<file path="src/rtl/mac_pkg.sv">
// Shared definitions for the sequential binary MAC.
//   mac_state_t : controller states (IDLE, MUL, DONE)
//   acc_width() : accumulator width that holds SETS*MAX_BEATS products
//                 of two SIZE-bit operands without overflow.
package mac_pkg;

    typedef enum logic [1:0] {
        IDLE = 2'd0,
        MUL  = 2'd1,
        DONE = 2'd2
    } mac_state_t;

    function automatic int acc_width(input int size, input int sets, input int max_beats);
        return 2 * size + $clog2(sets * max_beats);
    endfunction

endpackage

</file>
<file path="src/rtl/mac_product.sv">
// Combinational SIZE x SIZE multiplier shared by all sets of a beat.
// Ports:
//   i_a, i_b : SIZE-bit operands (two's complement when SIGNED != 0)
//   o_p      : 2*SIZE-bit product (exact; never truncated)
module mac_product #(
    parameter int SIZE   = 4,
    parameter int SIGNED = 0
) (
    input  logic [SIZE-1:0]   i_a,
    input  logic [SIZE-1:0]   i_b,
    output logic [2*SIZE-1:0] o_p
);

    logic [2*SIZE-1:0] w_a_ext;
    logic [2*SIZE-1:0] w_b_ext;

    // Extending both operands to the product width first makes the
    // low 2*SIZE bits of the product exact for both signednesses.
    generate
        if (SIGNED != 0) begin : g_signed
            assign w_a_ext = {{SIZE{i_a[SIZE-1]}}, i_a};
            assign w_b_ext = {{SIZE{i_b[SIZE-1]}}, i_b};
        end else begin : g_unsigned
            assign w_a_ext = {{SIZE{1'b0}}, i_a};
            assign w_b_ext = {{SIZE{1'b0}}, i_b};
        end
    endgenerate

    assign o_p = w_a_ext * w_b_ext;

endmodule

</file>
<file path="src/rtl/seq_binary_mac.sv">
// Sequential dot-product unit. Each accepted beat carries SETS operand
// pairs which are multiplied one per cycle (set 0 first) through a single
// mac_product and summed into an accumulator. Beats accumulate until one
// flagged in_last, after which the sum is offered on a valid/ready port.
// Ports:
//   clock, reset          : rising-edge clock, synchronous active-high reset
//   in_valid/in_ready     : input beat handshake; in_last marks final beat
//   a, b                  : packed operands, set i at [i*SIZE +: SIZE]
//   out_valid/out_ready   : result handshake
//   out                   : accumulated dot product (wraps mod 2^ACC_W)
//   overflow              : more than MAX_BEATS beats went into this result
module seq_binary_mac
    import mac_pkg::*;
#(
    parameter int SIZE      = 4,
    parameter int SETS      = 4,
    parameter int MAX_BEATS = 4,
    parameter int SIGNED    = 0,
    parameter int ACC_W     = acc_width(SIZE, SETS, MAX_BEATS)
) (
    input  logic                 clock,
    input  logic                 reset,
    input  logic                 in_valid,
    output logic                 in_ready,
    input  logic                 in_last,
    input  logic [SETS*SIZE-1:0] a,
    input  logic [SETS*SIZE-1:0] b,
    output logic                 out_valid,
    input  logic                 out_ready,
    output logic [ACC_W-1:0]     out,
    output logic                 overflow
);

    localparam int PROD_W = 2 * SIZE;
    localparam int IDX_W  = (SETS > 1) ? $clog2(SETS) : 1;
    localparam int CNT_W  = $clog2(MAX_BEATS + 1);
    localparam logic [IDX_W-1:0] LAST_IDX = IDX_W'(SETS - 1);
    localparam logic [CNT_W-1:0] MAX_CNT  = CNT_W'(MAX_BEATS);

    mac_state_t             r_state;
    mac_state_t             w_next_state;
    logic [SETS*SIZE-1:0]   r_a;
    logic [SETS*SIZE-1:0]   r_b;
    logic                   r_last;
    logic [IDX_W-1:0]       r_idx;
    logic [CNT_W-1:0]       r_beats;
    logic                   r_ovf;
    logic [ACC_W-1:0]       r_acc;

    logic [SIZE-1:0]        w_a_set [SETS];
    logic [SIZE-1:0]        w_b_set [SETS];
    logic [PROD_W-1:0]      w_prod;
    logic [ACC_W-1:0]       w_prod_ext;
    logic                   w_accept;

    // Unpack the registered beat into per-set operand arrays.
    genvar gi;
    generate
        for (gi = 0; gi < SETS; gi++) begin : g_sets
            assign w_a_set[gi] = r_a[gi*SIZE +: SIZE];
            assign w_b_set[gi] = r_b[gi*SIZE +: SIZE];
        end
    endgenerate

    mac_product #(
        .SIZE   (SIZE),
        .SIGNED (SIGNED)
    ) u_product (
        .i_a (w_a_set[r_idx]),
        .i_b (w_b_set[r_idx]),
        .o_p (w_prod)
    );

    generate
        if (SIGNED != 0) begin : g_ext_signed
            assign w_prod_ext = ACC_W'($signed(w_prod));
        end else begin : g_ext_unsigned
            assign w_prod_ext = ACC_W'(w_prod);
        end
    endgenerate

    // Handshake outputs are forced low while reset is asserted so that no
    // transfer can be seen on the reset cycle itself.
    always_comb begin
        w_next_state = r_state;
        in_ready     = 1'b0;
        out_valid    = 1'b0;
        case (r_state)
            IDLE: begin
                in_ready = !reset;
                if (in_valid) begin
                    w_next_state = MUL;
                end
            end
            MUL: begin
                if (r_idx == LAST_IDX) begin
                    w_next_state = r_last ? DONE : IDLE;
                end
            end
            DONE: begin
                out_valid = !reset;
                if (out_ready) begin
                    w_next_state = IDLE;
                end
            end
            default: w_next_state = IDLE;
        endcase
    end

    assign w_accept = in_valid && in_ready;
    assign out      = out_valid ? r_acc : '0;
    assign overflow = out_valid && r_ovf;

    always_ff @(posedge clock) begin
        if (reset) begin
            r_state <= IDLE;
            r_a     <= '0;
            r_b     <= '0;
            r_last  <= 1'b0;
            r_idx   <= '0;
            r_beats <= '0;
            r_ovf   <= 1'b0;
            r_acc   <= '0;
        end else begin
            r_state <= w_next_state;
            case (r_state)
                IDLE: begin
                    if (w_accept) begin
                        r_a    <= a;
                        r_b    <= b;
                        r_last <= in_last;
                        r_idx  <= '0;
                        // Count saturates; any beat beyond the limit only
                        // raises the sticky flag.
                        if (r_beats == MAX_CNT) begin
                            r_ovf <= 1'b1;
                        end else begin
                            r_beats <= r_beats + 1'b1;
                        end
                    end
                end
                MUL: begin
                    r_acc <= r_acc + w_prod_ext;
                    r_idx <= (r_idx == LAST_IDX) ? '0 : r_idx + 1'b1;
                end
                DONE: begin
                    if (out_ready) begin
                        r_acc   <= '0;
                        r_beats <= '0;
                        r_ovf   <= 1'b0;
                    end
                end
                default: ;
            endcase
        end
    end

endmodule

</file>
<file path="config.mk">
export PLATFORM = asap7
export DESIGN_NAME = seq_binary_mac
export DESIGN_NICKNAME = d
export VERILOG_FILES = /design/src/rtl/mac_pkg.sv /design/src/rtl/mac_product.sv /design/src/rtl/seq_binary_mac.sv
export SDC_FILE = /design/constraint.sdc
export NUM_CORES = 1
export LEC_CHECK = 0
export ABC_AREA = 1
export BUFFER_PORTS_ARGS = -buffer_cell BUFx2_ASAP7_75t_R
export CAP_MARGIN = 20
export CORE_MARGIN = 2.5
export CORE_UTILIZATION = 55
export CORNER = BC
export DETAILED_ROUTE_END_ITERATION = 12
export HOLD_SLACK_MARGIN = 5.0
export PLACE_DENSITY = 0.88
export SYNTH_ARGS = -nofsm -noshare
export SYNTH_HDL_FRONTEND = slang
export SYNTH_SLANG_ARGS = --single-unit
</file>
<file path="constraint.sdc">
# times in ps, capacitances in fF
create_clock -name clock -period 1051 [get_ports clock]
set_input_delay 52.55 -clock clock [delete_from_list [all_inputs] [get_ports clock]]
set_output_delay 52.55 -clock clock [all_outputs]
set_load 0.5 [all_outputs]
</file>
<file path="asap7_excerpts/config.mk">
# Excerpt of asap7/config.mk
# A value set with ?= is a default, which the design's own settings replace.
export DONT_USE_CELLS          = *x1p*_ASAP7* *xp*_ASAP7*
export DONT_USE_CELLS          += SDF* ICG*
export PLACE_DENSITY ?= 0.60
export MIN_ROUTING_LAYER       ?= M2
export MIN_CLK_ROUTING_LAYER   ?= M4
export MAX_ROUTING_LAYER       ?= M7
</file>
<file path="asap7_excerpts/tech.lef">
# Excerpt of asap7/lef/asap7_tech_1x_201209.lef
LAYER M1
  TYPE ROUTING ;
  DIRECTION VERTICAL ;
  PITCH 0.036 ;
  WIDTH 0.018 ;
END M1
LAYER M2
  TYPE ROUTING ;
  DIRECTION HORIZONTAL ;
  WIDTH 0.018 ;
  PITCH 0.045 0.036 ;
END M2
LAYER M3
  TYPE ROUTING ;
  DIRECTION VERTICAL ;
  PITCH 0.036 ;
  WIDTH 0.018 ;
END M3
LAYER M4
  TYPE ROUTING ;
  DIRECTION HORIZONTAL ;
  PITCH 0.048 ;
  WIDTH 0.024 ;
END M4
LAYER M5
  TYPE ROUTING ;
  DIRECTION VERTICAL ;
  PITCH 0.048 ;
  WIDTH 0.024 ;
END M5
LAYER M6
  TYPE ROUTING ;
  DIRECTION HORIZONTAL ;
  PITCH 0.064 ;
  WIDTH 0.032 ;
END M6
LAYER M7
  TYPE ROUTING ;
  DIRECTION VERTICAL ;
  PITCH 0.064 ;
  WIDTH 0.032 ;
  TYPE ROUTING ;
  DIRECTION VERTICAL ;
END M7
# Excerpt of asap7/lef/asap7sc7p5t_28_R_1x_220121a.lef
SITE asap7sc7p5t
  CLASS CORE ;
  SIZE 0.054 BY 0.270 ;
END asap7sc7p5t
</file>
<file path="asap7_excerpts/setRC.tcl">
# Excerpt of asap7/setRC.tcl
# Resistance in kohm and capacitance in fF, per um of wire. Final timing uses extracted values instead.
set_layer_rc -layer M2 -resistance 4.62311E-02 -capacitance 1.84542E-01
set_layer_rc -layer M3 -resistance 3.63251E-02 -capacitance 1.53955E-01
set_layer_rc -layer M4 -resistance 2.03083E-02 -capacitance 1.89434E-01
set_layer_rc -layer M5 -resistance 1.93005E-02 -capacitance 1.71593E-01
set_layer_rc -layer M6 -resistance 1.18619E-02 -capacitance 1.76146E-01
set_layer_rc -layer M7 -resistance 1.25311E-02 -capacitance 1.47030E-01
set_wire_rc -signal -resistance 3.23151E-02 -capacitance 1.73323E-01
set_wire_rc -clock -resistance 5.13971E-02 -capacitance 1.44549E-01
</file>
<file path="asap7_excerpts/cells.lib">
/* Excerpt of the cell library that the flow read, with its values unchanged. It holds, for a
   selection of cell families, the type with the most instances after synthesis (run 1). It also
   covers part of the worst setup path after layout (run 1). Some of that path's arcs have their
   delay table, with only the index points near the path's slews and loads. Of an arc's conditions,
   only those that set its delay on the path are kept. Further tables are examples, with their first
   few index points only. Units and nominal conditions, the same in each file, are given once. Other
   cells, attributes and tables are omitted. */
/* asap7/lib/NLDM/asap7sc7p5t_AO_RVT_FF_nldm_211120.lib.gz */
library (asap7sc7p5t_AO_RVT_FF_nldm_211120) {
  delay_model : table_lookup;
  capacitive_load_unit (1,ff);
  leakage_power_unit : "1pW";
  time_unit : "1ps";
  voltage_unit : "1V";
  nom_temperature : 0;
  nom_voltage : 0.77;
  operating_conditions (PVT_0P77V_0C) {
    process : 1;
    temperature : 0;
    voltage : 0.77;
  }
  lu_table_template (delay_template_7x7_x1) {
    variable_1 : input_net_transition;
    variable_2 : total_output_net_capacitance;
  }
  power_lut_template (power_template_7x7_x1) {
    variable_1 : input_transition_time;
    variable_2 : total_output_net_capacitance;
  }
  cell (AO32x1_ASAP7_75t_R) {
    area : 0.11664;
    leakage_power () {
      value : 81.0493;
    }
    pin (Y) {
      direction : output;
      function : "(A1 * A2 * A3) + (B1 * B2)";
      internal_power () {
        related_pin : "B2";
        when : "(!A1 * !A2 * !A3 * B1)";
        rise_power (power_template_7x7_x1) {
          index_1 ("5, 10");
          index_2 ("0.72, 1.44, 2.88");
          values ( \
            "0.130127, 0.134861, 0.140233", \
            "0.126424, 0.130827, 0.136158" \
          );
        }
      }
    }
    pin (A1) {
      direction : input;
      capacitance : 0.555933;
      rise_capacitance : 0.551033;
      fall_capacitance : 0.555933;
    }
    pin (A2) {
      direction : input;
      capacitance : 0.469737;
      rise_capacitance : 0.469737;
      fall_capacitance : 0.466388;
    }
    pin (A3) {
      direction : input;
      capacitance : 0.517448;
      rise_capacitance : 0.517448;
      fall_capacitance : 0.513832;
    }
    pin (B1) {
      direction : input;
      capacitance : 0.485909;
      rise_capacitance : 0.485159;
      fall_capacitance : 0.485909;
    }
    pin (B2) {
      direction : input;
      capacitance : 0.443089;
      rise_capacitance : 0.443089;
      fall_capacitance : 0.437955;
    }
  }
  cell (AOI211x1_ASAP7_75t_R) {
    area : 0.17496;
    pin (Y) {
      direction : output;
      function : "(!A1 * !B * !C) + (!A2 * !B * !C)";
      timing () {
        related_pin : "A2";
        timing_sense : negative_unate;
        timing_type : combinational;
        cell_fall (delay_template_7x7_x1) {
          index_1 ("40, 80");
          index_2 ("0.72, 1.44");
          values ( \
            "20.3911, 24.2984", \
            "26.3775, 31.3689" \
          );
        }
      }
    }
    pin (A1) {
      direction : input;
      capacitance : 0.91577;
      rise_capacitance : 0.9071;
      fall_capacitance : 0.91577;
    }
    pin (A2) {
      direction : input;
      capacitance : 0.997;
      rise_capacitance : 0.981187;
      fall_capacitance : 0.997;
    }
    pin (B) {
      direction : input;
      capacitance : 0.975073;
      rise_capacitance : 0.958762;
      fall_capacitance : 0.975073;
    }
    pin (C) {
      direction : input;
      capacitance : 1.05968;
      rise_capacitance : 1.05968;
      fall_capacitance : 1.05803;
    }
  }
}
/* asap7/lib/NLDM/asap7sc7p5t_INVBUF_RVT_FF_nldm_220122.lib.gz */
library (asap7sc7p5t_INVBUF_RVT_FF_nldm_211120) {
  cell (INVx1_ASAP7_75t_R) {
    area : 0.04374;
    leakage_power () {
      value : 32.6162;
    }
    pin (Y) {
      direction : output;
      function : "!A";
    }
    pin (A) {
      direction : input;
      capacitance : 0.683716;
      rise_capacitance : 0.683678;
      fall_capacitance : 0.683716;
    }
  }
}
/* asap7/lib/NLDM/asap7sc7p5t_SIMPLE_RVT_FF_nldm_211120.lib.gz */
library (asap7sc7p5t_SIMPLE_RVT_FF_nldm_250407) {
  lu_table_template (delay_template_7x7) {
    variable_1 : input_net_transition;
    variable_2 : total_output_net_capacitance;
  }
  cell (MAJx2_ASAP7_75t_R) {
    area : 0.13122;
    pin (Y) {
      direction : output;
      function : "(A * B) + (A * C) + (B * C)";
      timing () {
        related_pin : "C";
        timing_sense : positive_unate;
        timing_type : combinational;
        when : "(A * !B)";
        cell_rise (delay_template_7x7) {
          index_1 ("10, 20");
          index_2 ("1.44, 2.88");
          values ( \
            "18.2485, 20.8352", \
            "20.1717, 22.7621" \
          );
        }
      }
    }
    pin (A) {
      direction : input;
      capacitance : 0.660089;
      rise_capacitance : 0.660089;
      fall_capacitance : 0.659783;
    }
    pin (B) {
      direction : input;
      capacitance : 1.2507;
      rise_capacitance : 1.23965;
      fall_capacitance : 1.2507;
    }
    pin (C) {
      direction : input;
      capacitance : 1.07706;
      rise_capacitance : 1.07451;
      fall_capacitance : 1.07706;
    }
  }
  cell (NOR2x1_ASAP7_75t_R) {
    area : 0.08748;
    cell_leakage_power : 45.8729;
    leakage_power () {
      value : 45.8729;
    }
    pin (Y) {
      direction : output;
      function : "(!A * !B)";
    }
    pin (A) {
      direction : input;
      capacitance : 1.08944;
      rise_capacitance : 1.05275;
      fall_capacitance : 1.08944;
    }
    pin (B) {
      direction : input;
      capacitance : 1.10419;
      rise_capacitance : 1.10419;
      fall_capacitance : 1.10223;
    }
  }
  cell (XOR2x2_ASAP7_75t_R) {
    area : 0.16038;
    pin (Y) {
      direction : output;
      function : "(A * !B) + (!A * B)";
      timing () {
        related_pin : "A";
        timing_sense : non_unate;
        timing_type : combinational;
        cell_rise (delay_template_7x7) {
          index_1 ("10, 20");
          index_2 ("1.44, 2.88, 5.76");
          values ( \
            "24.9618, 27.5928, 32.0635", \
            "27.5547, 30.1879, 34.6614" \
          );
        }
      }
    }
    pin (A) {
      direction : input;
      capacitance : 0.995826;
      rise_capacitance : 0.918719;
      fall_capacitance : 0.995826;
    }
    pin (B) {
      direction : input;
      capacitance : 1.08174;
      rise_capacitance : 1.08174;
      fall_capacitance : 1.0752;
    }
  }
}
/* asap7/lib/NLDM/asap7sc7p5t_SEQ_RVT_FF_nldm_220123.lib */
library (asap7sc7p5t_SEQ_RVT_FF_nldm_220123) {
  lu_table_template (delay_template_7x7) {
    variable_1 : input_net_transition;
    variable_2 : total_output_net_capacitance;
  }
  power_lut_template (passive_power_template_7x1) {
    variable_1 : input_transition_time;
  }
  cell (DFFHQNx1_ASAP7_75t_R) {
    area : 0.2916;
    leakage_power () {
      value : 150.698;
    }
    pin (QN) {
      direction : output;
      function : "IQN";
      timing () {
        related_pin : "CLK";
        timing_sense : non_unate;
        timing_type : rising_edge;
        cell_rise (delay_template_7x7) {
          index_1 ("20, 40");
          index_2 ("23.04, 46.08");
          values ( \
            "102.15, 162.447", \
            "105.863, 166.15" \
          );
        }
      }
    }
    pin (CLK) {
      direction : input;
      capacitance : 0.52201;
      rise_capacitance : 0.517449;
      fall_capacitance : 0.52201;
      internal_power () {
        when : "(!D * !QN)";
        fall_power (passive_power_template_7x1) {
          index_1 ("5, 10");
          values ( \
            "0.729938, 0.724046" \
          );
        }
      }
    }
    pin (D) {
      direction : input;
      capacitance : 0.62135;
      rise_capacitance : 0.62135;
      fall_capacitance : 0.619256;
    }
    ff (IQN,IQNN) {
      clocked_on : "CLK";
      next_state : "!D";
    }
  }
}
</file>
Cells and area after synthesis (run 1), for the excerpt's cell types

Cells by type:

| library cell     | number | area of all instances (µm²) |
|---|---|---|
| INVx1            | 66     | 2.887 |
| DFFHQNx1         | 53     | 15.455 |
| NOR2x1           | 36     | 3.149 |
| AO32x1           | 30     | 3.499 |
| XOR2x2           | 7      | 1.123 |
| AOI211x1         | 1      | 0.175 |
| MAJx2            | 1      | 0.131 |
| other types (25) | 206    | 22.978 |
| all cells        | 400    | 49.397 |

Worst setup path after layout (run 1), arc by arc

Extracted parasitics: loads include the wires, and delays are computed at the effective capacitance, not at the whole load.

Path type: flip-flop to flip-flop
Clock arrival at the launching flip-flop: 43.8 ps

Arc by arc:

| library cell | arc       | edge in and out | input wire delay (ps) | input transition (ps) | fanout | output load (fF) | arc delay (ps) | output arrival (ps) |
|---|---|---|---|---|---|---|---|---|
| DFFHQNx1     | CLK -> QN | rise -> rise    | 0.0                   | 39.2                  | 19     | 25.00            | 108.4          | 152.2 |
| INVx11       | A -> Y    | rise -> fall    | 5.0                   | 161.8                 | 19     | 23.60            | 25.0           | 182.2 |
| AO21x1       | A2 -> Y   | fall -> fall    | 0.9                   | 41.2                  | 1      | 0.88             | 21.8           | 204.9 |
| AO21x1       | B -> Y    | fall -> fall    | 0.1                   | 8.7                   | 1      | 2.13             | 19.7           | 224.7 |
| NAND2x2      | A -> Y    | fall -> rise    | 0.2                   | 16.6                  | 4      | 5.59             | 17.2           | 242.1 |
| NOR2x1       | B -> Y    | rise -> fall    | 0.4                   | 23.3                  | 1      | 1.33             | 11.4           | 254.0 |
| XOR2x2       | B -> Y    | fall -> rise    | 0.2                   | 17.0                  | 2      | 2.44             | 29.2           | 283.3 |
| XOR2x2       | A -> Y    | rise -> rise    | 0.2                   | 12.1                  | 1      | 2.29             | 27.0           | 310.5 |
| FAx1         | B -> SN   | rise -> fall    | 0.1                   | 11.7                  | 1      | 0.80             | 28.8           | 339.4 |
| INVx1        | A -> Y    | fall -> rise    | 0.1                   | 21.0                  | 1      | 1.69             | 12.5           | 352.0 |
| FAx1         | CI -> SN  | rise -> fall    | 0.1                   | 15.5                  | 2      | 3.21             | 60.2           | 412.3 |
| FAx1         | B -> CON  | fall -> rise    | 0.3                   | 66.7                  | 3      | 3.15             | 45.6           | 458.2 |
| AOI211x1     | A2 -> Y   | rise -> fall    | 0.2                   | 59.7                  | 1      | 1.12             | 25.8           | 484.2 |
| NOR2x1       | B -> Y    | fall -> rise    | 0.0                   | 29.3                  | 2      | 2.08             | 15.6           | 499.8 |
| NAND2x1      | B -> Y    | rise -> fall    | 0.2                   | 20.8                  | 2      | 1.92             | 11.3           | 511.3 |
| NAND2x1      | B -> Y    | fall -> rise    | 0.2                   | 15.0                  | 1      | 1.16             | 10.4           | 521.9 |
| MAJx2        | C -> Y    | rise -> rise    | 0.1                   | 12.6                  | 2      | 1.90             | 19.5           | 541.5 |
| OAI21x1      | A2 -> Y   | rise -> fall    | 0.1                   | 10.7                  | 1      | 0.76             | 7.2            | 548.9 |
| AO21x1       | B -> Y    | fall -> fall    | 0.1                   | 16.7                  | 1      | 1.17             | 18.8           | 567.7 |
| AOI21x1      | A2 -> Y   | fall -> rise    | 0.1                   | 9.5                   | 1      | 0.69             | 8.6            | 576.4 |

Arrival: 576.4 ps
Required time: 1085.5 ps
Path slack: 509.1 ps

==> impl_metrics.json, run 1 <==
{
  "irDropWorstVdd_mv": 0.8615,
  "post-route-drc-count": 0,
  "stdcell_area_um2": 53.98,
  "row_count": 34,
  "critical_path_class": "register to register",
  "route.m4.wl_um": 93,
  "crit_family": "adder cells",
  "worst_slew_pin_slew_ps": 173.2,
  "min_period_over_period_pct": 51.56,
  "fin_util_pct": 62.58,
  "diodes": 0,
  "core_um2": 86.26,
  "ctsResizeCount": 0,
  "worst-path-buf-inv": 2,
  "p_per_area_mw_per_mm2": 3103,
  "crit_arrival_ps": 576,
  "overflow": 0,
  "clock-sinks": 53,
  "hold_buffers": 0,
  "critPathMaxFanout": 19,
  "path_clk_slew_ps": 42,
  "outcome": "finished clean",
  "multi_input_area_um2": 28.69,
  "synth_seq_cells": 53,
  "pwr-share-seq_pct": 51.3,
  "htreeDepth": 2,
  "clockBufferDepth": 2,
  "grt_max_degree": 36,
  "yosys_warnings": 1,
  "synth_area_leader_cell": "DFFHQNx1",
  "finalSetupTns_ps": 0,
  "dp_hpwl_um": 768.7,
  "viasPerCell": 6.923,
  "tritoncts.num_buffers": 5,
  "design.die.area_um2": 209.6,
  "p_total_mw": 0.1675,
  "period_minus_slack_ps": 541.9,
  "routabilityCongestion": 0.5743,
  "synth_seq_area_share_pct": 31.29,
  "p_int_mw": 0.1093,
  "p_leak_nw": 33.38,
  "first_global_vias": 3422,
  "area_delta_synth_final_pct": 9.268,
  "die_y_um": 14.48,
  "drtAntennaViolNets": 0,
  "avgRoutedWirePerCell_um": 1.854,
  "final_nets": 485,
  "fp.dieW_um": 14.48,
  "synth_top_cell_area_share_pct": 31.29,
  "post_dp_cell_area_um2": 53.10,
  "ios": 52,
  "max-cap-violations": 0,
  "power_frac_comb_pct": 26.1,
  "port_buffers": 51,
  "worstHoldPathType": "input port to register",
  "hold_violations": 0,
  "skew_ps": 5.376,
  "start_util_pct": 57.27,
  "synth_cell_types": 32,
  "cp-start-kind": "register",
  "clock_latency_ps": 46,
  "cp.required_ps": 1086,
  "clkPwrFrac_pct": 22.6,
  "wirelength_m2_um": 308,
  "rsz0062_at_grt": "no",
  "slew-limit-headroom_pct": 45.87,
  "syn_area_per_cell_um2": 0.1235,
  "first_iter_violations": 110,
  "fill_cells": 453,
  "clockRootBuffer": "BUFx2",
  "critical_path.slowest_cell": "DFFHQNx1",
  "drive_gt1_share_pct": 31.36,
  "wl_m3_um": 478,
  "syn_nets": 446,
  "cts_tree": "built",
  "register_area_um2": 15.45,
  "finalMaxSlewViolations": 0,
  "fmax_mhz": 1845,
  "setup_viol": 0,
  "vias": 3517,
  "crit_chain": "INVx11, AO21x1, AO21x1, NAND2x2, NOR2x1, XOR2x2, XOR2x2, FAx1, INVx1, FAx1, FAx1, AOI211x1, NOR2x1, NAND2x1, NAND2x1, MAJx2, OAI21x1, AO21x1, AOI21x1",
  "cpPeakStageDelay_ps": 108,
  "grt_pass1_wl_mm": 1.532,
  "syn_inst": 400,
  "grt.total_usage_pct": 5.454,
  "switchingPower_mw": 0.05813,
  "syn_area_um2": 49.40,
  "postCtsSetupBuffers": 0,
  "yosys-top-cells-area": "DFFHQNx1 31%, AO32x1 7.1%, NOR2x1 6.4%",
  "end_kind": "register",
  "switching_share_pct": 34.71,
  "dr.pass1.iters": 4,
  "routed_wl_um": 942
}
==> per-layer routing <==
| metal | part of all wire (%) | vias to the layer above | GRT usage (%) |
|---|---|---|---|
| M5 | 6.5 | 0 | 2.610 |
| M4 | 9.9 | 51 | 2.226 |
| M6 | 0 | 0 | 0 |
| M1 | - | 1385 | - |
| M7 | 0 | - | 0 |
| M3 | 51 | 181 | 11.53 |
| M2 | 33 | 1900 | 10.12 |
==> state kept, by name, indices dropped and copies added (netlist names) <==
| signal | count |
|---|---|
| r_state | 2 |
| r_idx | 2 |
| r_a | 16 |
| r_beats | 3 |
| r_last | 1 |
| r_b | 16 |
| r_ovf | 1 |
| r_acc | 12 |
==> power groups by stage <==
| stage | clock [mW] | sequential (mW) | combinational, mW |
|---|---|---|---|
| floorplan | 0 | 0.0870 | 0.0414 |
| global placement | 0 | 0.0887 | 0.0427 |
| detailed placement | 0 | 0.0888 | 0.0434 |
| CTS | 0.0377 | 0.0860 | 0.0435 |
| global route | 0.0401 | 0.0864 | 0.0456 |
| finish | 0.0379 | 0.0860 | 0.0436 |
==> per-stage QoR <==
stage | worst slack (ps) | cells | hold WS [ps]
floorplan | 591.3 | 400 | 42.00
global placement | 530.0 | 500 | 43.05
detailed placement | 515.3 | 500 | 43.95
CTS | 509.9 | 508 | 16.86
global route | 489.7 | 508 | 14.23
finish | 509.1 | 508 | 16.69
==> cells in the final DEF (no fill, tap or decap), types with 2 or more instances in the layout <==
cell / Yosys / layout
INVx1: 66 / 66
BUFx2: 15 / 56
DFFHQNx1: 53 / 53
NOR2x1: 36 / 36
AO32x1: 30 / 30
AO21x1: 26 / 26
NAND2x1: 22 / 22
AND2x2: 19 / 19
AND3x1: 19 / 19
OAI21x1: 15 / 15
NOR2x2: 14 / 14
OA21x2: 13 / 13
AOI21x1: 12 / 12
OA211x2: 12 / 12
FAx1: 9 / 9
XOR2x2: 7 / 7
OAI22x1: 6 / 6
NAND2x2: 5 / 5
INVx2: 3 / 3
XOR2x1: 3 / 3
OR2x2: 2 / 2
==> path summary, 6_finish.rpt <==
check	from	to	slack [ps]	depth (start not counted)
worst max-delay path	r_idx[0]	r_acc[8]	509	19
worst min-delay path	b[9]	r_b[9]	17	2
worst max register to register	r_idx[0]	r_acc[8]	509	19
worst min register to register	r_b[1]	r_b[1]	46	2
==> synthesized netlist by cell type (all sizes together) <==
| master | instances |
|---|---|
| INV | 70 |
| DFFHQN | 53 |
| NOR2 | 50 |
| AO32 | 30 |
| NAND2 | 27 |
| AO21 | 26 |
| AND2 | 19 |
| AND3 | 19 |
| BUF | 19 |
| OAI21 | 15 |
| OA21 | 13 |
| AOI21 | 12 |
| OA211 | 12 |
| XOR2 | 10 |
| FA | 9 |
| OAI22 | 6 |
| NOR3 | 2 |
| OR2 | 2 |
| AOI211 | 1 |
| AOI22 | 1 |
| MAJ | 1 |
| NAND3 | 1 |
| OR5 | 1 |
| XNOR2 | 1 |
==> logic make-up after synthesis <==
| family | count (synthesis) | share of synthesized area [%] |
|---|---|---|
| buf+inv | 89 | 10.63 |
| fa+ha+maj | 10 | 3.985 |
| simple gates | 121 | 24.44 |
| xor+xnor | 11 | 3.660 |
| flops | 53 | 31.29 |
| compound gates | 116 | 26.00 |
==> area by class of cell <==
cell class / instances / area share [%]
sequential: 53 / 28.63
timing repair buffer: 51 / 6.888
inverter: 70 / 6.024
clock buffer: 5 / 0.6753
multi-input combinational: 258 / 53.16
tap: 68 / 3.674
clock inverter: 3 / 0.9454
(Power assumes the default switching activity.)
==> run 2: changes to the inputs <==
Clock period 1051 ps to 570 ps, I/O delays scaled along.
==> run 2 against run 1 <==
Combinational power grew 100%. Cell count grew 8.3%. Clock-buffer cell count grew 1. Clock power grew 72%. Final area grew 5.2%. Wire length grew 4.4%. Sequential power grew 83%. Utilization grew 3.3 points. Hold slack lost 9.5 ps. Largest cell class unchanged.
==> impl_metrics.json, run 2 (synthesized netlist as in run 1, its figures left out) <==
{
  "finalMaxSlewViolations": 0,
  "area_delta_synth_final_pct": 14.99,
  "m2_usage_pct": 11.10,
  "wl_m3_um": 528,
  "grt.total_usage_pct": 5.699,
  "grt_util_m4_pct": 2.319,
  "fill_cells": 434,
  "htreeDepth": 2,
  "layout_common_cells": "97 x BUFx2, 66 x INVx1, 53 x DFFHQNx1",
  "hold_violations": 0,
  "pwr-share-seq_pct": 50.5,
  "finalSetupTns_ps": 0,
  "m3_usage_pct": 12.44,
  "power_frac_comb_pct": 28.6,
  "rr_worst_depth": 21,
  "outcome": "finished clean",
  "path_clk_slew_ps": 38,
  "irDropWorstVdd_mv": 1.528,
  "setup_viol": 0,
  "skew_ps": 4.894,
  "dr.pass1.iters": 4,
  "p_per_area_mw_per_mm2": 5470,
  "critPathMaxFanout": 11,
  "grt_max_degree": 36,
  "critical_path_class": "register to register",
  "drtAntennaViolNets": 0,
  "port_buffers": 51,
  "pre_cts_ws_ps": 72.71,
  "period_minus_slack_ps": 505.7,
  "max-cap-violations": 0,
  "clock-sinks": 53,
  "crit_arrival_ps": 539,
  "cp.required_ps": 603,
  "drive_gt1_share_pct": 37.34,
  "worst_slew_pin_slew_ps": 170.0,
  "die_y_um": 14.48,
  "min_period_over_period_pct": 88.72,
  "p_int_mw": 0.2059,
  "viasPerCell": 6.549,
  "worstHoldPathType": "input port to register",
  "fp.dieW_um": 14.48,
  "rsz0062_at_grt": "no",
  "slew-limit-headroom_pct": 46.88,
  "vias": 3602,
  "row_count": 34,
  "cts_tree": "built",
  "layout_commonest_cell": "BUFx2",
  "tritoncts.num_buffers": 5,
  "switching_share_pct": 33.72,
  "routabilityCongestion": 0.5599,
  "diodes": 0,
  "wirelength_m2_um": 319,
  "clkPwrFrac_pct": 20.9,
  "overflow": 0,
  "route.m4.wl_um": 96,
  "grt_pass1_wl_mm": 1.621,
  "avgRoutedWirePerCell_um": 1.787,
  "final_nets": 527,
  "dp_hpwl_um": 758.8,
  "first_iter_violations": 84,
  "clock_latency_ps": 44,
  "worst_slack_ps": 64.29,
  "largest_registers": "r_a x16, r_b x16, r_acc x12",
  "cp-start-kind": "register",
  "hold_depth": 3,
  "grt.busiest_layer": "M3",
  "fmax_mhz": 1977,
  "core_um2": 86.26,
  "routed_wl_um": 983,
  "start_util_pct": 57.27,
  "clockRootBuffer": "BUFx2",
  "switchingPower_mw": 0.1048,
  "post-route-drc-count": 0,
  "first_global_vias": 3536,
  "design.die.area_um2": 209.6,
  "ios": 52,
  "end_kind": "register",
  "p_leak_nw": 35.31,
  "clockBufferDepth": 2
}
[run 2: cell count changes in the layout (fill, tap and decap cells not counted), sizes merged]
cell,before,now
BUF,56,99
CKINVDC,1,0
[run 2: metrics by stage]
step	area, um2	instances	util (%)	hold slack (ps)	power, mW
3_3_place_gp	53.28	502	61.76	42.81	0.2426
5_1_grt	56.80	550	65.86	5.023	0.3194
4_1_cts	56.37	544	65.35	6.589	0.3091
6_report	56.80	550	65.86	7.175	0.3107
3_5_place_dp	53.28	502	61.76	43.17	0.2439
2_1_floorplan	49.40	400	-	33.70	0.2367
[run 2: per-layer routing]
layer  share of wire (%)  vias up
M4                   9.8       40
M5                   3.9        0
M6                     0        0
M3                    54      199
M1                     -     1472
M7                     0        -
M2                    32     1891
[run 2: path summary, 6_finish.rpt]
kind,slack (ps),start,to
max,64,r_idx[0],r_acc[8]
min,7,a[4],r_a[4]
max reg2reg,64,r_idx[0],r_acc[8]
min reg2reg,45,r_a[0],r_a[0]
[run 2: worst max-delay path, stage by stage, from the launching register on]
cell and delay, ps:
DFFHQNx1 81, BUFx3 37, AO21x1 20, AO21x1 15, AND2x2 21, NOR2x1 13
XOR2x2 28, AND3x1 25, OR2x2 19, FAx1 34, INVx1 15, FAx1 23
INVx1 13, FAx1 30, AOI211x1 26, NOR2x1 15, NAND2x1 11, NAND2x1 11
MAJx2 20, OAI21x1 7, AO21x1 19, AOI21x1 9
[run 2: repair_timing]
item | in CTS | in global routing
setup buffers | 0 | 0
hold buffers | 34 | 6
gates resized for setup | 0 | 0
endpoints found under the hold margin | 38 | 6
[run 2: layout make-up]
| class | count | area (um2) | area share [%] |
|---|---|---|---|
| clock buffers | 6 | 0.4374 | 0.7700 |
| clock inverters | 2 | 0.1750 | 0.3080 |
| inverters | 70 | 3.251 | 5.724 |
| multi-input cells | 258 | 28.69 | 50.51 |
| flip-flops and latches | 53 | 15.45 | 27.21 |
| well taps | 68 | 1.983 | 3.491 |
| repair buffers | 93 | 6.809 | 11.99 |
[run 2: power groups by stage]
| stage | Combinational (mW) | Clock (mW) | Sequential (mW) |
|---|---|---|---|
| after floorplan | 0.0763 | 0 | 0.160 |
| after global placement | 0.0806 | 0 | 0.162 |
| after detailed placement | 0.0817 | 0 | 0.162 |
| after CTS | 0.0871 | 0.0651 | 0.157 |
| after global routing | 0.0926 | 0.0693 | 0.158 |
| final | 0.0887 | 0.0651 | 0.157 |
==> run 3: changes to the inputs <==
Settings changed: CORE_MARGIN 2.5 to 1.2, SLEW_MARGIN set to 20.
==> run 3 against run 2 <==
Total power is 1.1% lower. Global-route usage rose by 2.4 points. Sequential power hardly changed. Critical path type unchanged. Highest routed layer unchanged.
==> impl_metrics.json, run 3 (synthesized netlist as in run 1, its figures left out) <==
{
  "reg2reg_from": "r_idx[0]",
  "hold_depth": 4,
  "die_y_um": 11.88,
  "fp.dieW_um": 11.88,
  "critical_path.slowest_cell": "DFFHQNx1",
  "core_um2": 86.26,
  "whs_endpoint": "r_state[1]",
  "clockBufferDepth": 2,
  "design.die.area_um2": 141.0,
  "avgRoutedWirePerCell_um": 1.682,
  "dp_hpwl_um": 695.6,
  "fill_cells": 414,
  "routabilityCongestion": 0.5796,
  "layout_commonest_cell": "BUFx2",
  "p_per_area_mw_per_mm2": 5451,
  "setup_viol": 0,
  "tritoncts.num_buffers": 5,
  "post-route-drc-count": 0,
  "multi_input_area_um2": 28.69,
  "m3_usage_pct": 17.53,
  "post_dp_cell_area_um2": 53.28,
  "worst_slack_ps": 63.76,
  "first_global_vias": 3500,
  "critPathMaxFanout": 11,
  "drive_gt1_share_pct": 36.55,
  "max-cap-violations": 0,
  "irDropWorstVdd_mv": 1.763,
  "cts_tree": "built",
  "viasPerCell": 6.702,
  "fmax_mhz": 1975,
  "area_delta_synth_final_pct": 14.14,
  "finalMaxSlewViolations": 0,
  "path_clk_slew_ps": 37,
  "register_area_um2": 15.45,
  "rsz0062_at_grt": "no",
  "grt.total_usage_pct": 8.102,
  "grt.busiest_layer": "M3",
  "finalSetupTns_ps": 0,
  "pre_cts_ws_ps": 71.21,
  "m2_usage_pct": 16.49,
  "worstHoldPathType": "input port to register",
  "dr.pass1.iters": 4,
  "ctsResizeCount": 0,
  "cp.required_ps": 603,
  "clock-sinks": 53,
  "p_total_mw": 0.3073,
  "skew_ps": 4.653,
  "slew-limit-headroom_pct": 46.65,
  "first_iter_violations": 74,
  "ios": 52,
  "crit_chain": "BUFx3, AO21x1, AO21x1, AND2x2, NOR2x1, XOR2x2, AND3x1, OR2x2, FAx1, INVx1, FAx1, INVx1, FAx1, AOI211x1, NOR2x1, NAND2x1, NAND2x1, MAJx2, OAI21x1, AO21x1, AOI21x1",
  "grt_max_degree": 36,
  "min_period_over_period_pct": 88.81,
  "place_inst": 502,
  "end_kind": "register",
  "period_minus_slack_ps": 506.2,
  "critical_path_class": "register to register",
  "grt_pass1_wl_mm": 1.504,
  "routed_wl_um": 915,
  "crit_arrival_ps": 539,
  "grt_util_m4_pct": 2.199,
  "overflow": 0,
  "cp-start-kind": "register",
  "diodes": 0,
  "final_nets": 522,
  "min_from": "out_ready",
  "cpPeakStageDelay_ps": 81,
  "clock_latency_ps": 44,
  "layout_common_cells": "91 x BUFx2, 66 x INVx1, 53 x DFFHQNx1",
  "clockRootBuffer": "BUFx2",
  "rr_worst_depth": 21,
  "port_buffers": 51,
  "largest_registers": "r_a x16, r_b x16, r_acc x12",
  "htreeDepth": 2,
  "p_leak_nw": 35.06,
  "hold_violations": 0,
  "drtAntennaViolNets": 0,
  "r2r-end": "r_acc[8]",
  "worst_slew_pin_slew_ps": 170.7,
  "r2r_setup_slack_ps": 64,
  "start_util_pct": 57.27,
  "stdcell_area_um2": 56.38,
  "vias": 3646,
  "instances_no_fill": 544,
  "outcome": "finished clean",
  "row_count": 34
}
run 3: cell types whose count changed in the layout (fill, tap and decap cells not counted), sizes merged:
cell,change
BUF,-6
run 3: worst max-delay path, delay by kind of cell, from the launching register on:
kind | cells | cell delay (ps)
buffers and inverters | 3 | 65
adders and majority gates | 4 | 107
xor gates and xnor gates | 1 | 28
AOI/OAI and AO/OA | 6 | 96
DFF | 1 | 81
and+or+nand+nor | 7 | 114
run 3: report_power, final:
group / total [mW] / switching (mW) / internal, mW
sequential: 0.157 / 0.00684 / 0.150
clock: 0.0628 / 0.0477 / 0.0150
combinational: 0.0876 / 0.0494 / 0.0381
total: 0.307 / 0.104 / 0.203
run 3: worst max path at each step:
stage / from / slack [ps] / end
after floorplan: r_idx[0] / 110 / r_acc[8]
after global placement: r_idx[0] / 81 / r_acc[8]
after detailed placement: r_idx[0] / 71 / r_acc[8]
after CTS: r_idx[0] / 64 / r_acc[8]
after global routing: r_idx[0] / 43 / r_acc[8]
final: r_idx[0] / 64 / r_acc[8]
run 3: area by class of cell:
type,count,area share (%)
Clock inverter,2,0.3362
Tap cell,68,3.517
Multi-Input combinational cell,258,50.89
Clock buffer,5,0.6465
Sequential cell,53,27.41
Inverter,70,5.767
Timing Repair Buffer,88,11.43
run 3: metal layers:
metal | vias up | wire, um
M3 | 173 | 483
M6 | 0 | 0
M7 | - | 0
M2 | 1971 | 306
M4 | 42 | 80
M5 | 0 | 44
M1 | 1460 | -
run 3: metrics by stage:
stage	utilization [%]	hold slack [ps]
floorplan	-	33.70
global placement	61.76	42.96
detailed placement	61.76	43.48
CTS	65.28	6.126
global route	65.37	5.550
finish	65.37	7.045
run 3: timing repair:
action                    4_1_cts  5_1_grt
hold buffers                   34        1
setup buffers                   0        0
hold endpoints to repair       38        1
